--- src/rtl/stopwatch_pkg.sv ---
// Shared types and constants for the stopwatch timebase slice.
//   sw_state_t : run-control FSM states
//   SEC_MOD    : seconds modulus, SEC_W its field width
//   cnt_w()    : width of a counter that spans 0..modulus-1 (never below 1)
package stopwatch_pkg;

    typedef enum logic [1:0] {
        IDLE    = 2'd0,
        RUNNING = 2'd1,
        PAUSED  = 2'd2
    } sw_state_t;

    localparam int unsigned SEC_MOD = 60;
    localparam int unsigned SEC_W   = 6;

    function automatic int unsigned cnt_w(input int unsigned modulus);
        return (modulus <= 2) ? 1 : $clog2(modulus);
    endfunction

endpackage

--- src/rtl/stopwatch_timebase_if.sv ---
// Control pulses in, time fields out, for the stopwatch timebase.
//   master : button front-end / display side (drives start_stop, clear, lap)
//   slave  : stopwatch_timebase (drives tick, time fields, status, lap capture)
// Parameters TICK_HZ / MAX_MIN must match the attached stopwatch_timebase.
interface stopwatch_timebase_if
    import stopwatch_pkg::*;
#(
    parameter int unsigned TICK_HZ = 100,
    parameter int unsigned MAX_MIN = 60
);
    localparam int unsigned FRAC_W = cnt_w(TICK_HZ);
    localparam int unsigned MIN_W  = cnt_w(MAX_MIN);

    logic              start_stop;
    logic              clear;
    logic              lap;
    logic              tick;
    logic [FRAC_W-1:0] frac;
    logic [SEC_W-1:0]  sec;
    logic [MIN_W-1:0]  min;
    logic              running;
    logic              ovf;
    logic [FRAC_W-1:0] lap_frac;
    logic [SEC_W-1:0]  lap_sec;
    logic [MIN_W-1:0]  lap_min;
    logic              lap_valid;

    modport master (
        output start_stop, clear, lap,
        input  tick, frac, sec, min, running, ovf,
        input  lap_frac, lap_sec, lap_min, lap_valid
    );

    modport slave (
        input  start_stop, clear, lap,
        output tick, frac, sec, min, running, ovf,
        output lap_frac, lap_sec, lap_min, lap_valid
    );

endinterface

--- src/rtl/tick_prescaler.sv ---
// Divides clk by DIV while enabled; strobe is high on the last cycle of each interval.
//   clk, n_rst : clock, asynchronous active-high reset
//   en         : count enable (held value when low, so an interval can be resumed)
//   clr        : zero the counter; overrides en and suppresses strobe
//   strobe     : combinational, high when cyc == DIV-1 and en
module tick_prescaler #(
    parameter int unsigned DIV = 10
) (
    input  logic clk,
    input  logic n_rst,
    input  logic en,
    input  logic clr,
    output logic strobe
);
    localparam int unsigned       CYC_W    = $clog2(DIV);
    localparam logic [CYC_W-1:0] CYC_LAST = CYC_W'(DIV - 1);

    logic [CYC_W-1:0] cyc_q;

    assign strobe = en && !clr && (cyc_q == CYC_LAST);

    // Interval counter; wraps to 0 on the strobe cycle
    always_ff @(posedge clk or posedge n_rst) begin
        if (n_rst) begin
            cyc_q <= '0;
        end else if (clr) begin
            cyc_q <= '0;
        end else if (en) begin
            cyc_q <= strobe ? '0 : cyc_q + CYC_W'(1);
        end
    end

endmodule

--- src/rtl/stopwatch_timebase.sv ---
// Stopwatch core: divides clk to a TICK_HZ timebase and counts frac/sec/min.
//   clk   : system clock
//   n_rst : asynchronous reset, active-high
//   bus   : stopwatch_timebase_if.slave
//           in : start_stop (toggle run/pause), clear (back to IDLE, zero), lap
//           out: tick, frac, sec, min, running, ovf (sticky wrap),
//                lap_frac, lap_sec, lap_min, lap_valid
// Optional lap capture is built when STOPWATCH_LAP_EN is defined; otherwise
// lap is ignored and the lap outputs are tied to 0.
module stopwatch_timebase
    import stopwatch_pkg::*;
#(
    parameter int unsigned FREQUENCY = 10_000_000,
    parameter int unsigned TICK_HZ   = 100,
    parameter int unsigned MAX_MIN   = 60
) (
    input  logic                clk,
    input  logic                n_rst,
    stopwatch_timebase_if.slave bus
);
    localparam int unsigned       DIV       = FREQUENCY / TICK_HZ;
    localparam int unsigned       FRAC_W    = cnt_w(TICK_HZ);
    localparam int unsigned       MIN_W     = cnt_w(MAX_MIN);
    localparam logic [FRAC_W-1:0] FRAC_LAST = FRAC_W'(TICK_HZ - 1);
    localparam logic [SEC_W-1:0]  SEC_LAST  = SEC_W'(SEC_MOD - 1);
    localparam logic [MIN_W-1:0]  MIN_LAST  = MIN_W'(MAX_MIN - 1);

    if (((FREQUENCY % TICK_HZ) != 0) || (DIV < 2)) begin : g_cfg_err
        $error("stopwatch_timebase: FREQUENCY must be a multiple of TICK_HZ with DIV >= 2");
    end

    sw_state_t         state_q, state_d;
    logic              run_en;
    logic              strobe;
    logic              tick_q;
    logic              running_q;
    logic              ovf_q;
    logic [FRAC_W-1:0] frac_q;
    logic [SEC_W-1:0]  sec_q;
    logic [MIN_W-1:0]  min_q;

    // Run-control state register
    always_ff @(posedge clk or posedge n_rst) begin
        if (n_rst) begin
            state_q <= IDLE;
        end else begin
            state_q <= state_d;
        end
    end

    // Next state: clear dominates start_stop
    always_comb begin
        state_d = state_q;
        if (bus.clear) begin
            state_d = IDLE;
        end else if (bus.start_stop) begin
            case (state_q)
                IDLE:    state_d = RUNNING;
                RUNNING: state_d = PAUSED;
                PAUSED:  state_d = RUNNING;
                default: state_d = IDLE;
            endcase
        end
    end

    assign run_en = (state_q == RUNNING);

    tick_prescaler #(
        .DIV (DIV)
    ) u_prescaler (
        .clk    (clk),
        .n_rst  (n_rst),
        .en     (run_en),
        .clr    (bus.clear),
        .strobe (strobe)
    );

    // Time counters with cascaded carries; ovf is sticky until clear/reset
    always_ff @(posedge clk or posedge n_rst) begin
        if (n_rst) begin
            tick_q    <= 1'b0;
            running_q <= 1'b0;
            ovf_q     <= 1'b0;
            frac_q    <= '0;
            sec_q     <= '0;
            min_q     <= '0;
        end else if (bus.clear) begin
            tick_q    <= 1'b0;
            running_q <= 1'b0;
            ovf_q     <= 1'b0;
            frac_q    <= '0;
            sec_q     <= '0;
            min_q     <= '0;
        end else begin
            tick_q    <= strobe;
            running_q <= (state_d == RUNNING);
            if (strobe) begin
                if (frac_q == FRAC_LAST) begin
                    frac_q <= '0;
                    if (sec_q == SEC_LAST) begin
                        sec_q <= '0;
                        if (min_q == MIN_LAST) begin
                            min_q <= '0;
                            ovf_q <= 1'b1;
                        end else begin
                            min_q <= min_q + MIN_W'(1);
                        end
                    end else begin
                        sec_q <= sec_q + SEC_W'(1);
                    end
                end else begin
                    frac_q <= frac_q + FRAC_W'(1);
                end
            end
        end
    end

    assign bus.tick    = tick_q;
    assign bus.running = running_q;
    assign bus.ovf     = ovf_q;
    assign bus.frac    = frac_q;
    assign bus.sec     = sec_q;
    assign bus.min     = min_q;

`ifdef STOPWATCH_LAP_EN
    logic [FRAC_W-1:0] lap_frac_q;
    logic [SEC_W-1:0]  lap_sec_q;
    logic [MIN_W-1:0]  lap_min_q;
    logic              lap_valid_q;

    // Capture reads the counters before this cycle's increment lands
    always_ff @(posedge clk or posedge n_rst) begin
        if (n_rst) begin
            lap_frac_q  <= '0;
            lap_sec_q   <= '0;
            lap_min_q   <= '0;
            lap_valid_q <= 1'b0;
        end else if (bus.clear) begin
            lap_frac_q  <= '0;
            lap_sec_q   <= '0;
            lap_min_q   <= '0;
            lap_valid_q <= 1'b0;
        end else if (bus.lap && run_en) begin
            lap_frac_q  <= frac_q;
            lap_sec_q   <= sec_q;
            lap_min_q   <= min_q;
            lap_valid_q <= 1'b1;
        end
    end

    assign bus.lap_frac  = lap_frac_q;
    assign bus.lap_sec   = lap_sec_q;
    assign bus.lap_min   = lap_min_q;
    assign bus.lap_valid = lap_valid_q;
`else
    logic unused_lap;
    assign unused_lap    = bus.lap;
    assign bus.lap_frac  = '0;
    assign bus.lap_sec   = '0;
    assign bus.lap_min   = '0;
    assign bus.lap_valid = 1'b0;
`endif

endmodule

--- src/flat_wrapper.sv ---
// flat-port wrapper written by rule: the top's interface ports become plain ports
module stopwatch_timebase_flat import stopwatch_pkg::*;
#(
    parameter int unsigned FREQUENCY = 10_000_000,
    parameter int unsigned TICK_HZ   = 100,
    parameter int unsigned MAX_MIN   = 60
)
  (clk, n_rst, bus_start_stop, bus_clear, bus_lap, bus_tick, bus_frac, bus_sec, bus_min, bus_running, bus_ovf, bus_lap_frac, bus_lap_sec, bus_lap_min, bus_lap_valid);
  stopwatch_timebase_if #(.TICK_HZ(TICK_HZ), .MAX_MIN(MAX_MIN)) bus_i ();
  input  logic clk;
  input  logic n_rst;
  input wire logic [$bits(bus_i.start_stop)-1:0] bus_start_stop;
  input wire logic [$bits(bus_i.clear)-1:0] bus_clear;
  input wire logic [$bits(bus_i.lap)-1:0] bus_lap;
  output wire logic [$bits(bus_i.tick)-1:0] bus_tick;
  output wire logic [$bits(bus_i.frac)-1:0] bus_frac;
  output wire logic [$bits(bus_i.sec)-1:0] bus_sec;
  output wire logic [$bits(bus_i.min)-1:0] bus_min;
  output wire logic [$bits(bus_i.running)-1:0] bus_running;
  output wire logic [$bits(bus_i.ovf)-1:0] bus_ovf;
  output wire logic [$bits(bus_i.lap_frac)-1:0] bus_lap_frac;
  output wire logic [$bits(bus_i.lap_sec)-1:0] bus_lap_sec;
  output wire logic [$bits(bus_i.lap_min)-1:0] bus_lap_min;
  output wire logic [$bits(bus_i.lap_valid)-1:0] bus_lap_valid;
  assign bus_i.start_stop = bus_start_stop;
  assign bus_i.clear = bus_clear;
  assign bus_i.lap = bus_lap;
  assign bus_tick = bus_i.tick;
  assign bus_frac = bus_i.frac;
  assign bus_sec = bus_i.sec;
  assign bus_min = bus_i.min;
  assign bus_running = bus_i.running;
  assign bus_ovf = bus_i.ovf;
  assign bus_lap_frac = bus_i.lap_frac;
  assign bus_lap_sec = bus_i.lap_sec;
  assign bus_lap_min = bus_i.lap_min;
  assign bus_lap_valid = bus_i.lap_valid;
  stopwatch_timebase #(.FREQUENCY(FREQUENCY), .TICK_HZ(TICK_HZ), .MAX_MIN(MAX_MIN)) u_core (.clk(clk), .n_rst(n_rst), .bus(bus_i));
endmodule
--- config.mk ---
export PLATFORM = ihp-sg13g2
export DESIGN_NAME = stopwatch_timebase_flat
export DESIGN_NICKNAME = d
export VERILOG_FILES = /design/src/rtl/stopwatch_pkg.sv /design/src/rtl/stopwatch_timebase_if.sv /design/src/rtl/tick_prescaler.sv /design/src/rtl/stopwatch_timebase.sv /design/src/flat_wrapper.sv
export SDC_FILE = /design/constraint.sdc
export NUM_CORES = 1
export LEC_CHECK = 0
export BUFFER_PORTS_ARGS = -buffer_cell sg13g2_buf_4
export CAP_MARGIN = 20
export CELL_PAD_IN_SITES_DETAIL_PLACEMENT = 0
export CELL_PAD_IN_SITES_GLOBAL_PLACEMENT = 1
export CORE_ASPECT_RATIO = 0.5
export CORE_MARGIN = 30
export CORE_UTILIZATION = 38
export DETAILED_ROUTE_END_ITERATION = 10
export HOLD_SLACK_MARGIN = 0.06
export MAX_ROUTING_LAYER = Metal4
export PLACE_DENSITY = 0.73
export SYNTH_ARGS = -nofsm -noshare
export SYNTH_HDL_FRONTEND = slang
export SYNTH_SLANG_ARGS = --single-unit
--- constraint.sdc ---
create_clock -name clk -period 1.64 [get_ports clk]
set_input_delay 0.164 -clock clk [delete_from_list [all_inputs] [get_ports clk]]
set_output_delay 0.164 -clock clk [all_outputs]
set_load 0.02 [all_outputs]
* Word level (Yosys, flattened, before mapping)
Index checks and enable logic that the tools add are counted.
** Cells by class
- Reduce and logical (&&, ||, !) cells :: 13
- Equal/unequal tests :: 7
- Muxes and demuxes :: 25
- $add $sub $neg :: 4
** Operators by type and width (count)
- two-way mux 6 bit :: 9
- two-way mux 17 bit :: 3
- two-way mux 7 bit :: 3
- adder 17 x 1 -> 17 bit, second input constant :: 1
- == test 17 bit, second input constant :: 1
- adder 6 x 1 -> 6 bit, second input constant :: 2
- == test 6 bit, second input constant :: 2
- nonzero test 2 bit :: 5
- adder 7 x 1 -> 7 bit, second input constant :: 1
- == test 7 bit, second input constant :: 1
- two-way mux 1 bit :: 7
- == test 2 x 1 -> 1 bit, second input constant :: 2
- two-way mux 2 bit :: 2
- one-hot mux 2 bit (2 select lines) :: 1
- AND reduction 4 bit :: 1
- AND reduction 3 bit :: 1
- == test 2 bit, second input constant :: 1
- logical AND 1 bit :: 2
- zero test 2 bit :: 1
- AND reduction 2 bit :: 1
- OR reduction 2 bit :: 1
- zero test 1 bit :: 1
** Storage, ports and cells
- Output and inout port bits :: 42
- Word-level logic and storage cells :: 57
- Bits in registers :: 41

* Logic depth before layout (Yosys ltp)
Gate-level depths: netlist of the first run.
- Word-level depth :: 7
- Depth in mapped cells :: 7
- Gate-level depth less buffers :: 6

* Cells and area by module
A second synthesis of the first run with hierarchy kept.
** Unflattened totals
- Cell total of the unflattened synthesis :: 273
- Area total of the unflattened synthesis :: 4247.4 sq um
** By module, submodules not included
- stopwatch_timebase :: cells an instance 173, area an instance 2610.9 sq um, sequential area each 1175.7 sq um, times used 1
- tick_prescaler :: cells an instance 100, area an instance 1636.5 sq um, sequential area each 832.8 sq um, times used 1

* Least setup slack after synthesis of the first run
No wires, ideal clock.
- Kind :: reg-to-reg
- Start :: register u_core.frac_q[0] (netlist: u_core.bus.frac[0])
- End :: register u_core.min_q[0] (netlist: u_core.bus.min[0])
- Slack :: 286 ps
- Setup time :: 126 ps
- Cell stages (with the launch flop) :: 8
- Buffers on the path :: 2
- Arrival time :: 1228 ps
- Period minus slack after synthesis :: 1354 ps
- Cell sequence :: dfrbpq_1 > and2_1 > and4_1 > buf_2 > nand4_1 > buf_4 > or3_1 > a21oi_1
** Between the ends
- Cells in the longest elaborated chain, start to end :: 3
** RTL lines
- start, declared :: line stopwatch_timebase.sv:38 : logic [FRAC_W-1:0] frac_q;
- start signal, assigned :: line stopwatch_timebase.sv:112 : frac_q <= frac_q + FRAC_W'(1);
- == test 7 bit :: line stopwatch_timebase.sv:98 : if (frac_q == FRAC_LAST) begin
- nonzero test 2 bit (no line)
- AND reduction 3 bit (no line)
- end signal, assigned :: line stopwatch_timebase.sv:106 : min_q <= min_q + MIN_W'(1);
- end, declared :: line stopwatch_timebase.sv:40 : logic [MIN_W-1:0] min_q;
Every way passes these cells.
A chain may end at the register's enable or synchronous reset.

* Final worst setup path of the first run
- Start :: register u_core.frac_q[0] (netlist: u_core.bus.frac[0])
- End :: register u_core.sec_q[2] (netlist: u_core.bus.sec[2])
** Between the ends
- Cells in the longest elaborated chain, start to end :: 3
** RTL lines
- == test 7 bit :: line stopwatch_timebase.sv:98
- nonzero test 2 bit (no line)
- AND reduction 2 bit (no line)
- end signal, assigned :: line stopwatch_timebase.sv:109 : sec_q <= sec_q + SEC_W'(1);
- end, declared :: line stopwatch_timebase.sv:39 : logic [SEC_W-1:0] sec_q;
Every way passes these cells.

==> summary.md, run 1 <==
| Metric | Value |
|---|---|
| Worst hold endpoint | u_core.state_q[0]$_DFF_PP0_ |
| Hold depth | 3 |
| DRC | 0 |
| Final hold vios | 0 |
| Drt first pass iters | 6 |
| Final cell utilization of the core | 45.8% |
| CP required | 1680 ps |
| Post-route ant nets | 0 |
| Maximum vdd drop | 6120 µV |
| Worst-path clk slew | 30 ps |
| Crit end category | register |
| Drt total wl | 8.43 mm |
| Setup Viol. Count Final | 0 |
| R2R Setup Slk | 210 ps |
| Min Hold Slack | 196 ps |
| RSZ-0062 raised after global routing | false |
| GRT overflow | 0 |
| GPL Wtd Cong | 0.642 |
| Hold crit path type | primary input to register |
| Leakage | 0.384 µW |
| Max Clk Rate | 698 MHz |
| ANT cells | 0 |
| Iteration-0 DRC Markers | 110 |
| CP Max Fanout | 8 |
| Starting density of the core | 39.5% |
| TritonCTS buffer count | 9 |
| Most common cell after layout, fill and taps aside | dfrbpq_1 |
| Max cap viols | 0 |
| Count of cell types in the netlist | 34 |
| Share of the yosys chip area belonging to registers | 47.6% |
| FF-to-FF End | u_core.bus.sec[2]$_DFFE_PP0P_ |
| Synth Warn # | 1 |
| Most frequent cells in the layout | dfrbpq_1 (41), nor2_1 (25), a21oi_1 (25), buf_4 (25) |
| R2R Path Start | u_core.bus.frac[0]$_DFFE_PP0P_ |
| CP cell instances | and2_1 -> and4_1 -> nand4_1 -> buf_2 -> buf_1 -> or4_1 -> a21oi_1 |
| Worst-Margin Slew | 349 ps |
| Slowest cell delay on critical path | 240 ps |
| Nets | 321 |
| Num tapcells | 0 |
| Pins over their fanout limit | 0 |
| Slew HR | 86.1% |
| DR vias/cell | 6.22 |
| Worst hold start | bus_start_stop |
| Buf/Inv on CP | 2 |
| Pwr Total | 2160 µW |
| Slew Viols, Final | 0 |
| Mapped Cells | 269 |
| P per Cell Area | 441 mW/mm² |
| Io pins | 47 |
| Vias post-DR | 1997 |
| H-tree depth | 3 |
| Core Area | 0.0107 mm² |
| Number of global-route vias before repair | 2053 |
| Detailed placement HPWL | 6.56 mm |
| Status | complete, no violations |
| Worst-Skew Late Latency | 170 ps |
| CTS root buffer | buf_8 |
| Total track usage | 5.73% |
| Layout cell share with drive strength beyond 1 | 13.4% |
| Worst setup SP type | register |
| Largest net degree at the start of global routing | 9 |
| Hold-fix buffers, CTS | 0 |
| Setup Skew | 3.01 ps |
| Critical Path AT | 1480 ps |
| Die Ht | 135 µm |
| Post-Syn Area | 0.00422 mm² |
| CTS max path bufs | 2 |
| Fin crit period | 1430 ps |
| Syn Area/Cell | 15.7 µm² |
| Slowest-stage cell, CP | dfrbpq_1 |
| First-pass GRT wire length | 13.4 mm |
| PortBufs | 25 |
| Final worst-path cycle share | 87.4% |
| Critical path's top delay family | simple AND/OR/NAND/NOR gates |
| Synthesis-stage register bit count | 41 |
| Setup Buffers After CTS | 0 |
| TritonCTS clock tree | built |
| CTS resizes | 0 |
| WS Path Type | register to register |
| DR WL/cell | 26.3 µm |
| Antenna violations before repair | 0 |
| Setup TNS Final | 0 ps |
| Die footprint | 0.0281 mm² |
| Worst reg2reg path depth | 7 |
| Die W | 209 µm |
| Synth Flop Type | dfrbpq_1 |
| # rows | 19 |
| Sink Count | 41 |
| Area Overhead vs Synth | 15.8% |
sequential cells by signal, summed over array words and instances, names as in the netlist:
signal / cells
u_core.u_prescaler.cyc_q: 17
u_core.bus.running: 1
u_core.bus.min: 6
u_core.bus.tick: 1
u_core.bus.ovf: 1
u_core.bus.sec: 6
u_core.state_q: 2
u_core.bus.frac: 7
layer usage:
metal	share of wire, %	wire [µm]	vias to the layer above	GRT usage (%)
Metal5	0	0	-	-
Metal3	48	4040	15	6.95
Metal1	-	-	1032	-
Metal4	0.50	42	0	0
Metal2	52	4350	950	9.85
stage by stage:
step,setup WS (ps),cell area (µm²),std cells
final,207,4890,321
after global routing,74.9,4890,321
after CTS,204,4890,321
after detailed placement,226,4640,305
after global placement,229,4640,305
after floorplan,286,4360,288
cell usage after synthesis (all sizes together) (8+ instances only):
cell type   n  area [µm²]
nand3       9        81.6
nand2      18         131
nor2b       8        72.6
xnor2       8         116
o21ai      17         154
inv        14        78.0
dfrbpq     41        2010
nand4      11         120
a21oi      25         227
nor2       25         181
buf        29         234
or4         8         116
nor3        8        94.3
report_power, final:
group / switching (µW) / internal [µW] / total [µW]
clock: 274 / 416 / 690
combinational: 64.5 / 23.3 / 87.8
sequential: 8.14 / 1370 / 1380
logic make-up after synthesis:
family	synth area share (%)
other	0.172
AND/OR/NAND/NOR	28.0
flip-flops	47.6
multiplexers	0.859
AO/OA/AOI/OAI	10.9
buffers and inverters	7.73
XOR/XNOR	4.81
final cells by class:
type	instances	area (µm²)
Fill cell	641	5800
Tie cell	20	145
Multi-Input combinational cell	183	1880
Timing Repair Buffer	47	528
Inverter	14	78.0
Clock inverter	7	38.1
Clock buffer	9	212
Sequential cell	41	2010
worst max path at each step:
stage,start,cells after the start,end,slack (ps)
2_1_floorplan,u_core.bus.frac[0]$_DFFE_PP0P_,7,u_core.bus.min[0]$_DFFE_PP0P_,290
3_3_place_gp,u_core.u_prescaler.cyc_q[3]$_DFFE_PP0P_,6,u_core.bus.min[1]$_DFFE_PP0P_,230
3_5_place_dp,u_core.bus.frac[0]$_DFFE_PP0P_,7,u_core.bus.sec[2]$_DFFE_PP0P_,230
4_1_cts,u_core.bus.frac[0]$_DFFE_PP0P_,7,u_core.bus.sec[2]$_DFFE_PP0P_,200
5_1_grt,u_core.u_prescaler.cyc_q[2]$_DFFE_PP0P_,8,u_core.bus.sec[3]$_DFFE_PP0P_,70
6_report,u_core.bus.frac[0]$_DFFE_PP0P_,7,u_core.bus.sec[2]$_DFFE_PP0P_,210
worst min-delay path: stages:
cell and delay (ps):
buf_4 60, xnor2_1 70, nor2_1 30
Note: power is estimated with default switching activity, not from simulation.
==> run 2: changes to the inputs <==
--- a/config.mk
+++ b/config.mk
@@ -12,10 +12,11 @@
 export CORE_ASPECT_RATIO = 0.5
 export CORE_MARGIN = 30
 export CORE_UTILIZATION = 38
+export CTS_BUF_LIST = sg13g2_buf_16
 export DETAILED_ROUTE_END_ITERATION = 10
 export HOLD_SLACK_MARGIN = 0.06
 export MAX_ROUTING_LAYER = Metal4
-export PLACE_DENSITY = 0.73
+export PLACE_DENSITY_LB_ADDON = 0.15
 export SYNTH_ARGS = -nofsm -noshare
 export SYNTH_HDL_FRONTEND = slang
 export SYNTH_SLANG_ARGS = --single-unit
==> run 2 against run 1 <==
Compared with the run above:
- sequential power hardly changed
- cell area is 3.9% higher
- non-clock buffer count stayed put
- clock skew is 2.5 ps higher
- power is 22% higher
- critical path type unchanged
- largest power group unchanged
- highest routed layer unchanged
==> summary.md, run 2 (synthesis results as in run 1) <==
| Metric | Value |
|---|---|
| Max reg flops | 17 (unchanged) |
| # rows | 19 (unchanged) |
| Final worst-path cycle share | 88.4% (+1.0 points) |
| Nets | 321 (unchanged) |
| Min Hold Slack | 160 ps (-36.2 ps) |
| Final hold vios | 0 (unchanged) |
| RSZ-0062 raised after global routing | false |
| Reg with most FFs | u_core.u_prescaler.cyc_q |
| Leakage | 0.378 µW (-1.5%) |
| Worst hold endpoint | u_core.bus.min[4]$_DFFE_PP0P_ |
| DR WL/cell | 26.3 µm (+0.11%) |
| Worst setup SP type | register |
| Slowest cell delay on critical path | 240 ps (about the same) |
| Hold depth | 2 (-1) |
| R2R Path Start | u_core.bus.frac[0]$_DFFE_PP0P_ |
| GPL Wtd Cong | 0.637 (-0.72%) |
| Slowest-stage cell, CP | dfrbpq_1 |
| Num tapcells | 0 (unchanged) |
| Worst-Skew Late Latency | 160 ps (about the same) |
| Core Area | 0.0107 mm² (unchanged) |
| Setup Buffers After CTS | 0 (unchanged) |
| Final cell utilization of the core | 47.6% (+1.8 points) |
| Total track usage | 5.74% (about the same) |
| Setup TNS Final | 0 ps (unchanged) |
| Slew Viols, Final | 0 (unchanged) |
| Area Overhead vs Synth | 20.4% |
| Max Clk Rate | 690 MHz (-1.2%) |
| Vias post-DR | 1964 (-1.7%) |
| P per Cell Area | 516 mW/mm² (+17%) |
| CP cell instances | and2_1 -> and4_1 -> nand4_1 -> buf_1 -> buf_1 -> or4_1 -> a21oi_1 |
| Most common cell on crit path | buf_1 |
| CP Max Fanout | 7 (-1) |
| Iteration-0 DRC Markers | 90 (-18%) |
| Worst hold start | bus_clear |
| TritonCTS clock tree | built |
| WS Path Type | register to register |
| Drt total wl | 8.44 mm (+0.11%) |
| CTS resizes | 0 (unchanged) |
| First-pass GRT wire length | 13.3 mm (-1.2%) |
| Worst reg2reg path depth | 7 (unchanged) |
| Hold crit path type | primary input to register |
| CTS max path bufs | 2 (unchanged) |
| Number of global-route vias before repair | 2044 (-0.44%) |
| Drt first pass iters | 4 (-2) |
| Worst-Margin Slew | 361 ps (+11.2 ps) |
| ANT cells | 0 (unchanged) |
| Maximum vdd drop | 9450 µV (+54%) |
| DR vias/cell | 6.12 (-1.7%) |
| Slew HR | 85.6% (-0.45 points) |
| PortBufs | 25 (unchanged) |
| Fin crit period | 1450 ps (+17.0 ps) |
| CP required | 1680 ps (about the same) |
| Fillcell total | 629 (-1.9%) |
| Crit end category | register |
| DRC | 0 (unchanged) |
| Die W | 209 µm (unchanged) |
| Sink Count | 41 (unchanged) |
| GRT overflow | 0 (unchanged) |
| Most common cell after layout, fill and taps aside | dfrbpq_1 |
| TritonCTS buffer count | 9 (unchanged) |
| Largest net degree at the start of global routing | 9 (unchanged) |
| Io pins | 47 (unchanged) |
| Pins over their fanout limit | 0 (unchanged) |
| Max cap viols | 0 (unchanged) |
| FF-to-FF End | u_core.bus.sec[3]$_DFFE_PP0P_ |
| Status | complete, no violations |
| R2R Setup Slk | 190 ps (-20 ps) |
| H-tree depth | 3 (unchanged) |
| Post-route ant nets | 0 (unchanged) |
| Layout cell share with drive strength beyond 1 | 12.8% (-0.62 points) |
| CTS root buffer | buf_16 |
| Die Ht | 135 µm (unchanged) |
| Most frequent cells in the layout | dfrbpq_1 (41), nor2_1 (25), a21oi_1 (25), buf_4 (25), buf_1 (21) |
| Die footprint | 0.0281 mm² (unchanged) |
| Hold-fix buffers, CTS | 0 (unchanged) |
| Starting density of the core | 39.5% (unchanged) |
| Antenna violations before repair | 0 (unchanged) |
| Critical Path AT | 1490 ps (about the same) |
| Setup Viol. Count Final | 0 (unchanged) |
| Detailed placement HPWL | 6.53 mm (-0.49%) |
| Setup Skew | 5.50 ps (+2.50 ps) |
| Worst-path clk slew | 20 ps (about the same) |
==> run 2: worst max-delay path by stage <==
| stage | start | cells past startpoint | end |
|---|---|---|---|
| 3_5_place_dp | u_core.bus.frac[0]$_DFFE_PP0P_ | 7 | u_core.bus.sec[3]$_DFFE_PP0P_ |
| 4_1_cts | u_core.bus.frac[0]$_DFFE_PP0P_ | 7 | u_core.bus.sec[3]$_DFFE_PP0P_ |
| 3_3_place_gp | u_core.bus.frac[0]$_DFFE_PP0P_ | 7 | u_core.bus.sec[5]$_DFFE_PP0P_ |
| 2_1_floorplan | u_core.bus.frac[0]$_DFFE_PP0P_ | 7 | u_core.bus.min[0]$_DFFE_PP0P_ |
| 5_1_grt | u_core.state_q[0]$_DFF_PP0_ | 7 | u_core.bus.sec[3]$_DFFE_PP0P_ |
| 6_report | u_core.bus.frac[0]$_DFFE_PP0P_ | 7 | u_core.bus.sec[3]$_DFFE_PP0P_ |
==> run 2: critical path, delay by kind of cell (launching register included) <==
| kind | cells | cell delay, ps |
|---|---|---|
| AO/OA/AOI/OAI | 1 | 70 |
| buffers and inverters | 2 | 330 |
| flip-flops | 1 | 240 |
| AND/OR/NAND/NOR | 4 | 680 |
==> run 2: cell type report <==
type | instances | area (µm²) | area share (%)
Multi-Input combinational cell | 183 | 1880 | 37.0
Clock buffer | 9 | 408 | 8.03
Clock inverter | 7 | 38.1 | 0.749
Timing Repair Buffer | 47 | 524 | 10.3
Sequential cell | 41 | 2010 | 39.5
Inverter | 14 | 78.0 | 1.53
Tie cell | 20 | 145 | 2.86
==> run 2: layer usage <==
layer   vias up  part of all wire [%]  wire, µm  global-route usage (%)
Metal4        0                  0.24        20                       0
Metal5        -                     0         0                       -
Metal2      917                    50      4220                    9.36
Metal3       10                    50      4200                    7.33
Metal1     1037                     -         -                       -
==> run 2: through the flow <==
stage / cell area, µm² / std cells / total power (µW) / setup WS [ps]
6_report: 5080 / 321 / 2620 / 190
5_1_grt: 5080 / 321 / 2680 / 69.6
4_1_cts: 5080 / 321 / 2640 / 182
3_5_place_dp: 4640 / 305 / 1470 / 196
3_3_place_gp: 4640 / 305 / 1470 / 222
2_1_floorplan: 4360 / 288 / 1460 / 286
==> run 2: power by group <==
group	total (µW)	switching [µW]	internal, µW
logic	86.8	63.6	23.2
clock network	1160	346	809
registers	1380	7.77	1370
total	2620	417	2200
==> run 3: changes to the inputs <==
--- a/config.mk
+++ b/config.mk
@@ -11,9 +11,11 @@
 export CELL_PAD_IN_SITES_GLOBAL_PLACEMENT = 1
 export CORE_ASPECT_RATIO = 0.5
 export CORE_MARGIN = 30
-export CORE_UTILIZATION = 38
+export CORE_UTILIZATION = 44
 export CTS_BUF_LIST = sg13g2_buf_16
+export CTS_CLUSTER_SIZE = 6
 export DETAILED_ROUTE_END_ITERATION = 10
+export GPL_ROUTABILITY_DRIVEN = 0
 export HOLD_SLACK_MARGIN = 0.06
 export MAX_ROUTING_LAYER = Metal4
 export PLACE_DENSITY_LB_ADDON = 0.15
==> run 3 against run 2 <==
Compared with the run above:
- power fell by 0.41%
- flip-flop and latch count did not move
- via count fell by 2.3%
- wire length decreased by 4.3%
- first-iteration DRC count decreased by 13%
- clock skew is 1.9 ps lower
- register-to-register slack improved by 50 ps
- die area fell by 8.8%
- count of clock-buffer cells in the layout unchanged
- global-route usage increased by 0.32 points
- combinational power shrank 0.8%
- critical path type unchanged
- critical endpoint is now u_core.bus.frac[2]$_DFFE_PP0P_
==> summary.md, run 3 (synthesis results as in run 1) <==
| Metric | Value |
|---|---|
| GRT overflow | 0 (unchanged) |
| Maximum vdd drop | 16200 µV (+72%) |
| Nets | 321 (unchanged) |
| Hold depth | 3 (+1) |
| R2R Path Start | u_core.state_q[0]$_DFF_PP0_ |
| Most common cell after layout, fill and taps aside | dfrbpq_1 |
| Hold crit path type | primary input to register |
| Worst-path clk slew | 20 ps (about the same) |
| Layout cell share with drive strength beyond 1 | 13.4% (+0.62 points) |
| Number of global-route vias before repair | 1980 (-3.1%) |
| Critical path's top delay family | simple AND/OR/NAND/NOR gates |
| DR WL/cell | 25.1 µm (-4.3%) |
| DR vias/cell | 5.98 (-2.3%) |
| Critical Path AT | 1430 ps (-60 ps) |
| Io pins | 47 (unchanged) |
| CTS max path bufs | 2 (unchanged) |
| Crit end category | register |
| PortBufs | 25 (unchanged) |
| Worst hold start | bus_start_stop |
| Metal2 WL | 4.00 mm (-5.3%) |
| Iteration-0 DRC Markers | 78 (-13%) |
| # rows | 18 (-1) |
| Slew HR | 86.3% (+0.69 points) |
| R2R Setup Slk | 240 ps (+50 ps) |
| Fin crit period | 1400 ps (-53.8 ps) |
| CP Max Fanout | 7 (unchanged) |
| RSZ-0062 raised after global routing | false |
| Slowest cell delay on critical path | 210 ps (-30 ps) |
| Leakage | 0.299 µW (-21%) |
| TritonCTS clock tree | built |
| Num tapcells | 0 (unchanged) |
| P per Cell Area | 513 mW/mm² (-0.48%) |
| Hold-fix buffers, CTS | 0 (unchanged) |
| Setup Viol. Count Final | 0 (unchanged) |
| FF-to-FF End | u_core.bus.frac[2]$_DFFE_PP0P_ |
| Area Overhead vs Synth | 20.4% (about the same) |
| Most frequent cells in the layout | dfrbpq_1 (41), nor2_1 (25), a21oi_1 (25), buf_4 (25) |
| Setup Skew | 3.60 ps (-1.91 ps) |
| Core Area | 0.00941 mm² (-12%) |
| Vias post-DR | 1919 (-2.3%) |
| Final worst-path cycle share | 85.1% (-3.3 points) |
| Pwr Total | 2610 µW (-0.41%) |
| Drt first pass iters | 4 (unchanged) |
| Post-route ant nets | 0 (unchanged) |
| Max reg flops | 17 (unchanged) |
| Max Clk Rate | 716 MHz (+3.9%) |
| Setup Buffers After CTS | 0 (unchanged) |
| CTS root buffer | buf_16 |
| Worst-Margin Slew | 343 ps (-17.4 ps) |
| Detailed placement HPWL | 6.44 mm (-1.4%) |
| CP required | 1680 ps (about the same) |
| Reg with most FFs | u_core.u_prescaler.cyc_q |
| Die Ht | 129 µm (-3.9%) |
| TritonCTS buffer count | 9 (unchanged) |
| CTS resizes | 0 (unchanged) |
| Largest net degree at the start of global routing | 9 (unchanged) |
| Total track usage | 6.06% (+0.32 points) |
| Final hold vios | 0 (unchanged) |
| Antenna violations before repair | 0 (unchanged) |
| Drt total wl | 8.07 mm (-4.3%) |
| Die W | 199 µm (-5.0%) |
| Slew Viols, Final | 0 (unchanged) |
| Max cap viols | 0 (unchanged) |
| ANT cells | 0 (unchanged) |
| CP cell instances | nand2b_1 -> nor3_2 -> nand3_1 -> buf_1 -> buf_2 -> or4_1 -> a21oi_1 |
| Worst hold endpoint | u_core.state_q[0]$_DFF_PP0_ |
| Slowest-stage cell, CP | dfrbpq_1 |
| WS Path Type | register to register |
| Worst reg2reg path depth | 7 (unchanged) |
| Die footprint | 0.0257 mm² (-8.8%) |
| DRC | 0 (unchanged) |
| Sink Count | 41 (unchanged) |
| H-tree depth | 3 (unchanged) |
| Starting density of the core | 44.9% (+5.4 points) |
| WL Metal4 | 24 µm (+20%) |
| Buf/Inv on CP | 2 (unchanged) |
| Status | complete, no violations |
| Worst setup SP type | register |
| Pins over their fanout limit | 0 (unchanged) |
| Setup TNS Final | 0 ps (unchanged) |
| DR WL Metal3 | 4.05 mm (-3.6%) |
| Worst-Skew Late Latency | 160 ps (about the same) |
| First-pass GRT wire length | 12.5 mm (-5.9%) |
[run 3: changes by cell type in the layout (fill, tap and decap cells not counted)]
cell and delta:
buf_1 -2, buf_2 +2
[run 3: area by class of cell]
cell class,instances,area (µm²)
tie,20,145
sequential,41,2010
inverter,14,78.0
multi-input combinational,183,1880
clock inverter,7,38.1
clock buffer,9,408
fill,520,4320
timing repair buffer,47,528
[run 3: worst min-delay path, stage by stage]
cell and delay [ps]:
buf_4 60, xnor2_1 70, nor2_1 40
[run 3: how the worst max path moves through the flow]
stage / slack, ps / end / startpoint / depth (start not counted)
2_1_floorplan: 290 / u_core.bus.min[0]$_DFFE_PP0P_ / u_core.bus.frac[0]$_DFFE_PP0P_ / 7
5_1_grt: 130 / u_core.bus.min[1]$_DFFE_PP0P_ / u_core.state_q[1]$_DFF_PP0_ / 5
4_1_cts: 250 / u_core.bus.min[1]$_DFFE_PP0P_ / u_core.state_q[0]$_DFF_PP0_ / 5
6_report: 240 / u_core.bus.frac[2]$_DFFE_PP0P_ / u_core.state_q[0]$_DFF_PP0_ / 7
3_3_place_gp: 270 / u_core.bus.min[2]$_DFFE_PP0P_ / u_core.state_q[0]$_DFF_PP0_ / 7
3_5_place_dp: 250 / u_core.bus.frac[3]$_DFFE_PP0P_ / u_core.state_q[0]$_DFF_PP0_ / 7
[run 3: where the power goes]
group,internal (µW),switching [µW]
combinational,23.2,62.8
clock,809,336
sequential,1370,7.66
total,2200,407
[run 3: routing by layer]
layer,global-route usage (%),part of all wire (%),up-vias
Metal5,-,0,-
Metal4,0,0.30,0
Metal3,7.82,50,13
Metal2,9.77,50,870
Metal1,-,-,1036
[run 3: metrics by stage]
| stage | worst slack (ps) | std cells | cell area (µm²) | hold slack [ps] | utilization, % |
|---|---|---|---|---|---|
| floorplan | 286 | 288 | 4360 | 285 | - |
| global placement | 267 | 305 | 4640 | 287 | 49.3 |
| detailed placement | 254 | 305 | 4640 | 293 | 49.3 |
| CTS | 249 | 321 | 5090 | 205 | 54.1 |
| global route | 128 | 321 | 5090 | 217 | 54.1 |
| finish | 244 | 321 | 5090 | 213 | 54.1 |
